`src/rtl/regfile_wb_arbiter.sv`:
```
// Shares the register file write port between the ALU (req0) and LSU (req1) writeback paths.
// Registers the granted write one cycle and tracks outstanding writers per register.
`ifndef WORD_WIDTH
`define WORD_WIDTH 32
`endif

module regfile_wb_arbiter #(
    parameter int WIDTH      = `WORD_WIDTH,
    parameter int REG_COUNT  = 32,
    parameter int ZERO_REG   = 1,
    parameter int CNT_WIDTH  = 16,
    localparam int ADDR_WIDTH = $clog2(REG_COUNT)
) (
    input  logic                  clk,
    input  logic                  rst_n,
    input  logic                  req0_valid,
    output logic                  req0_ready,
    input  logic [ADDR_WIDTH-1:0] req0_addr,
    input  logic [WIDTH-1:0]      req0_data,
    input  logic                  req1_valid,
    output logic                  req1_ready,
    input  logic [ADDR_WIDTH-1:0] req1_addr,
    input  logic [WIDTH-1:0]      req1_data,
    input  logic                  issue_valid,
    input  logic [ADDR_WIDTH-1:0] issue_addr,
    output logic                  rf_we,
    output logic [ADDR_WIDTH-1:0] rf_addr,
    output logic [WIDTH-1:0]      rf_data,
    output logic [REG_COUNT-1:0]  pending,
    output logic [CNT_WIDTH-1:0]  stall_cnt0,
    output logic [CNT_WIDTH-1:0]  stall_cnt1
);

    logic                  last_grant;
    logic                  conflict;
    logic                  xfer;
    logic [ADDR_WIDTH-1:0] win_addr;
    logic [WIDTH-1:0]      win_data;
    logic                  win_is_zero;
    logic                  issue_sets;
    logic [REG_COUNT-1:0]  pending_nxt;

    // Round-robin only on conflict; ready is held low while in reset.
    assign conflict   = req0_valid & req1_valid;
    assign req0_ready = rst_n & req0_valid & (~req1_valid | last_grant);
    assign req1_ready = rst_n & req1_valid & (~req0_valid | ~last_grant);
    assign xfer       = req0_ready | req1_ready;
    assign win_addr   = req1_ready ? req1_addr : req0_addr;
    assign win_data   = req1_ready ? req1_data : req0_data;

    assign win_is_zero = (ZERO_REG != 0) && (win_addr == '0);
    assign issue_sets  = issue_valid && !((ZERO_REG != 0) && (issue_addr == '0));

    // Clear first, then set, so a newer producer issued at the retiring edge stays pending.
    always_comb begin
        pending_nxt = pending;
        if (rf_we)
            pending_nxt[rf_addr] = 1'b0;
        if (issue_sets)
            pending_nxt[issue_addr] = 1'b1;
    end

    always_ff @(posedge clk) begin
        if (!rst_n) begin
            last_grant <= 1'b1;
            rf_we      <= 1'b0;
            rf_addr    <= '0;
            rf_data    <= '0;
            pending    <= '0;
            stall_cnt0 <= '0;
            stall_cnt1 <= '0;
        end else begin
            if (conflict)
                last_grant <= req1_ready;
            rf_we <= xfer & ~win_is_zero;
            if (xfer) begin
                rf_addr <= win_addr;
                rf_data <= win_data;
            end
            pending <= pending_nxt;
            if (req0_valid && !req0_ready && stall_cnt0 != '1)
                stall_cnt0 <= stall_cnt0 + 1'b1;
            if (req1_valid && !req1_ready && stall_cnt1 != '1)
                stall_cnt1 <= stall_cnt1 + 1'b1;
        end
    end

endmodule

```
`config.mk`:
```
export PLATFORM = asap7
export DESIGN_NAME = regfile_wb_arbiter
export DESIGN_NICKNAME = d
export VERILOG_FILES = /design/src/rtl/regfile_wb_arbiter.sv
export SDC_FILE = /design/constraint.sdc
export NUM_CORES = 1
export LEC_CHECK = 0
export BUFFER_PORTS_ARGS = -buffer_cell BUFx2_ASAP7_75t_R
export CAP_MARGIN = 30
export CORE_AREA = 0.8 0.8 15.9 16.1
export CORNER = BC
export DETAILED_ROUTE_END_ITERATION = 16
export DIE_AREA = 0 0 16.7 16.9
export PLACE_DENSITY = 0.61
export RECOVER_POWER = 100
export SYNTH_ARGS = -nofsm -noshare
export SYNTH_HDL_FRONTEND = slang
export SYNTH_SLANG_ARGS = --single-unit
```
`constraint.sdc`:
```
# times in ps, capacitances in fF
create_clock -name clk -period 325 [get_ports clk]
set_clock_uncertainty 15 [all_clocks]
set_input_delay 32.5 -clock clk [delete_from_list [all_inputs] [get_ports clk]]
set_output_delay 32.5 -clock clk [all_outputs]
set_load 3 [all_outputs]
```
==> results of run 1 <==
-- sequential cells by signal (all words and copies together), names as in the netlist --
| name | flops |
|---|---|
| rf_we | 1 |
| stall_cnt1 | 16 |
| rf_data | 32 |
| pending | 32 |
| last_grant | 1 |
| rf_addr | 5 |
| stall_cnt0 | 16 |
-- final cells by class --
class                           count  area (um^2)
Fill cell                        1228        130.5
Multi-Input combinational cell    394        39.72
Sequential cell                   103        30.03
Timing Repair Buffer              241        17.73
Inverter                          116        5.088
Tap cell                          112        3.266
Clock buffer                       13        1.254
Clock inverter                      3       0.2187
-- worst min path at each step --
stage	endpoint	depth (start not counted)
6_report	rf_data[6]	3
5_1_grt	rf_data[6]	3
4_1_cts	pending[13]	4
3_5_place_dp	pending[0]	1
3_3_place_gp	pending[0]	1
2_1_floorplan	pending[0]	1
-- critical path: cells and delay by family (launching register included) --
| kind | cells | cell delay, ps |
|---|---|---|
| flip-flops | 1 | 53 |
| buffers and inverters | 1 | 29 |
| AND/OR/NAND/NOR | 2 | 83 |
-- stage by stage --
stage	cell area [um^2]	util (%)	setup WS (ps)	total power, mW	instances
2_1_floorplan	77.90	-	112.3	0.6637	650
3_3_place_gp	92.70	40.69	81.16	0.7179	919
3_5_place_dp	92.70	40.69	81.02	0.7179	919
4_1_cts	97.31	42.72	53.79	0.9684	978
5_1_grt	97.31	42.72	41.70	0.9910	982
6_report	97.31	42.72	51.79	0.9624	982
-- routing by layer --
layer	global-route usage (%)	part of all wire, %	up-vias	wire [um]
M6	0	0	0	0
M2	18.07	40	3389	764
M7	0	0	-	0
M5	3.984	7.4	0	143
M3	15.60	45	383	879
M4	2.381	7.5	134	144
M1	-	-	2607	-
-- cells in the final DEF, fill, tap and decap left out, types with 2 or more instances in the layout --
master	instances
AND2x2	12
AND2x4	2
AND3x1	25
AND3x2	3
AND4x1	7
AND5x1	4
AO21x1	73
AOI211x1	7
AOI21x1	16
BUFx2	241
BUFx4	9
BUFx6f	2
DFFHQNx1	103
INVx1	115
INVx3	3
NAND2x1	7
NOR2x1	67
NOR3x1	5
OA211x2	39
OA21x2	35
OAI21x1	3
OR2x2	3
OR3x1	55
OR4x1	6
OR5x1	9
XNOR2x1	4
XNOR2x2	5
-- repair_timing --
| item | 4_1_cts | 5_1_grt |
|---|---|---|
| hold buffers | 43 | 4 |
| endpoints found under the setup margin | 0 | 0 |
| hold endpoints to repair | 43 | 4 |
-- logic make-up (layout without fill, tap and decap cells) --
logic type	count (synthesis)	after routing
AND/OR/NAND/NOR	210	210
AO/OA/AOI/OAI	175	175
buffers and inverters	153	373
flip-flops	103	103
XOR/XNOR	9	9
-- power by group --
group          internal, mW  total [mW]  switching (mW)
sequential            0.498       0.514          0.0159
clock                0.0907       0.253           0.162
combinational        0.0944       0.195           0.101
==> results.toml, run 1 <==
[outcome]
status = "finished clean"

[power_and_ir_drop]
leakage_nw = 59.52
vdd_ir_drop_max_mv = 2.732
power.density_mw_per_mm2 = 9891

[worst_setup_path]
r2r_cells = 6
worstReg2RegEnd = "rf_data[28]"
startpoint_type = "register"
worstPathCellList = "NAND2x1 -> AND3x4 -> BUFx2"
timing.rr.start = "last_grant"
crit_type = "reg2out"
worstPathMaxFanout = 43
crit_end = "req0_ready"
r2r_slack_ps = 62
end_kind = "primary output"
worstSetupStartpoint = "last_grant"
critical-path-slowest-cell = "DFFHQNx1"
crit_required_ps = 278
max_stage_delay_ps = 53
arrival_ps = 226

[sta]
holdWs_ps = 1.686
fmaxAchievable_mhz = 3660
setup_viol = 0
min_period_over_period_pct = 84.07
worstMarginPinSlew_ps = 118.8
tns_ps = 0
final_max_slew_viol_count = 0
slew_headroom_pct = 62.87
rsz0062_at_grt = "no"
post-route-min-period_ps = 273.2
hold_viol_final = 0

[routing]
drt-vias-per-instance = 6.632
drtIter0Drc = 218
drt_pass1_iterations = 4
wl_per_cell_um = 1.967
vias = 6513
drtAntennaViolNets = 0
drc = 0
wl_um = 1932

[logic_synthesis]
synth_top_area_cell = "DFFHQNx1"
yosysMostFrequentCell = "INVx1"
synth_ff_type = "DFFHQNx1"
seq_area_frac_synth_pct = 38.56
synth_xor_area_share_pct = 1.928
synthCells = 650
synth.distinct_cells = 35
synth_comb_area_leader = "simple AND/OR/NAND/NOR gates"
netlist_area_um2 = 77.90
yosys.area_share.simple_pct = 25.72
synth_area_leaders = "DFFHQNx1, AO21x1, NOR2x1"
synthArstFlopShare_pct = 0
yosys.area_share.adder_pct = 0
synth_top_area_share_pct = 38.56
synth_warnings = 1
syn_nets = 734
synth-seq-cells = 103
synth_compound_area_share_pct = 23.49
syn_avg_cell_area_um2 = 0.1198
synth_common_cells = "INVx1, DFFHQNx1, AO21x1, NOR2x1, OR3x1"

[run]
cap_violations = 0

[clocking]
cts_resized = 0
cts_made_buffers = 9
cts_max_path_buffers = 2
clockRootBuffer = "BUFx4"
insertion_delay_ps = 49
path_clk_slew_ps = 26
h-tree-depth = 3
cts_setup_buffers = 0
clock-sinks = 103
cts_tree = "done"

[global_route]
track_usage_pct = 8.160
grt_pass1_vias = 6146
grt_max_degree = 44
overflow = 0
grt_pass1_wl_um = 2954

[final_layout]
area_delta_synth_final_pct = 24.91
diodes = 0
drive_gt1_share_pct = 41.61
fin_nets = 949

[placement]
io_buffers = 187
dp_hpwl_um = 1427
globalplace.congestion = 0.5679

[worst_hold_path]
hold_class = "in2reg"
holdCritStartpoint = "req1_data[6]"

[floorplan]
num_rows = 56
ios = 188
chipHeight_um = 16.90
core_um2 = 227.8
dieArea_um2 = 282.2
die_w_um = 16.70
start_util_pct = 34.20
Power figures use the tool's default switching activity.
==> run 2: changes to the inputs <==
--- a/config.mk
+++ b/config.mk
@@ -11,7 +11,7 @@
 export CORNER = BC
 export DETAILED_ROUTE_END_ITERATION = 16
 export DIE_AREA = 0 0 16.7 16.9
-export PLACE_DENSITY = 0.61
+export PLACE_DENSITY = 0.63
 export RECOVER_POWER = 100
 export SYNTH_ARGS = -nofsm -noshare
 export SYNTH_HDL_FRONTEND = slang
==> constraint.sdc (replaced) <==
# times in ps, capacitances in fF
create_clock -name clk -period 240 [get_ports clk]
set_clock_uncertainty 15 [all_clocks]
set_input_delay 24 -clock clk [delete_from_list [all_inputs] [get_ports clk]]
set_output_delay 24 -clock clk [all_outputs]
set_load 3 [all_outputs]
==> results.toml, run 2 (synthesized netlist as in run 1, its figures left out) <==
[final_layout]
final_common_cell = "BUFx2"
multi_input_area_um2 = 39.83
top_regs = "pending (32), rf_data (32)"
mostFrequentLayoutCells = "BUFx2, INVx1, DFFHQNx1, AO21x1, NOR2x1"
n_fill_cell = 1203
fin_nets = 1020
area_delta_synth_final_pct = 33.30
diodes = 0
ff_latch_area_um2 = 30.03
drive_gt1_share_pct = 46.12

[routing]
drc = 0
wl_um = 1955
drt_pass1_iterations = 4
drtAntennaViolNets = 0
wl_per_cell_um = 1.857
vias = 6851
drtIter0Drc = 166
drt-vias-per-instance = 6.506

[floorplan]
num_rows = 56
chipHeight_um = 16.90
ios = 188
die_w_um = 16.70
dieArea_um2 = 282.2
start_util_pct = 34.20
core_um2 = 227.8

[power_and_ir_drop]
leakage_nw = 65.25
power.density_mw_per_mm2 = 14130
vdd_ir_drop_max_mv = 3.943
report.power.total_mw = 1.467

[sta]
rsz0062_at_grt = "no"
min_period_over_period_pct = 97.08
slew_headroom_pct = 59.67
post-route-min-period_ps = 233.0
worstMarginPinSlew_ps = 129.1
final_max_slew_viol_count = 0
hold_viol_final = 0
setup_viol = 0
fmaxAchievable_mhz = 4292
tns_ps = 0

[clocking]
insertion_delay_ps = 50
clock-sinks = 103
cts_tree = "done"
cts_max_path_buffers = 2
clockRootBuffer = "BUFx4"
h-tree-depth = 3
path_clk_slew_ps = 25
cts_made_buffers = 9

[worst_setup_path]
startpoint_type = "register"
crit_type = "reg2reg"
worstPathMaxFanout = 37
end_kind = "register"
max_stage_delay_ps = 44
cp_common_cell = "BUFx2"
critical-path-slowest-cell = "BUFx2"
crit_required_ps = 274
arrival_ps = 267
worstPathCellList = "BUFx3 -> OAI21x1 -> BUFx2 -> OR3x1 -> OA211x2 -> BUFx2"

[placement]
io_buffers = 187
dp_hpwl_um = 1430
globalplace.congestion = 0.5903

[global_route]
overflow = 0
track_usage_pct = 8.384
grt_max_degree = 47
grt_pass1_vias = 6674
grt_pass1_wl_um = 3085

[outcome]
status = "finished clean"

[run]
cap_violations = 0

[worst_hold_path]
hold_class = "in2reg"
[run 2: worst paths after layout]
path	endpoint	cells past startpoint	from	slack [ps]
worst max-delay path	rf_addr[2]	6	last_grant	7
worst min-delay path	rf_data[12]	4	req1_data[12]	4
worst min register to register	pending[0]	1	pending[0]	22
worst max register to register	rf_addr[2]	6	last_grant	7
[run 2: critical path: cells and delay by family (launching register included)]
kind	cells	cell delay, ps
simple gates	1	32
compound gates	2	42
flops	1	42
buf+inv	3	76
[run 2: routing by layer]
layer	GRT usage [%]	wire length [um]
M7	0	0
M3	17.17	941
M4	2.118	154
M5	3.767	119
M2	17.83	739
M6	0	0
[run 2: report_power, final]
part,internal (mW),total (mW),switching [mW]
combinational,0.152,0.298,0.146
sequential,0.675,0.695,0.0203
clock,0.245,0.474,0.229
total,1.07,1.47,0.395
[run 2: layout make-up]
cell class	count	area share, %
Multi-Input combinational cell	394	38.36
Sequential cell	103	28.92
Timing Repair Buffer	312	22.41
Inverter	116	4.900
Tap cell	112	3.145
Clock buffer	14	2.092
Clock inverter	2	0.1685
[run 2: repair_timing]
| action | in CTS | in global routing |
|---|---|---|
| gates resized for setup | 1 | 0 |
| hold buffers | 99 | 1 |
| endpoints found under the setup margin | 1 | 1 |
| pin swaps | 0 | 1 |
| endpoints found under the hold margin | 53 | 1 |
| setup buffers | 1 | 1 |
[run 2: metrics by stage]
stage	setup slack, ps	instance area, um^2	std cells	util [%]	hold slack (ps)
floorplan	27.32	77.90	650	-	20.59
global placement	22.42	94.22	935	41.36	21.69
detailed placement	21.04	94.22	935	41.36	21.98
CTS	5.741	103.9	1051	45.62	0.02436
global route	3.747	103.8	1053	45.58	1.196
finish	7.007	103.8	1053	45.58	4.010
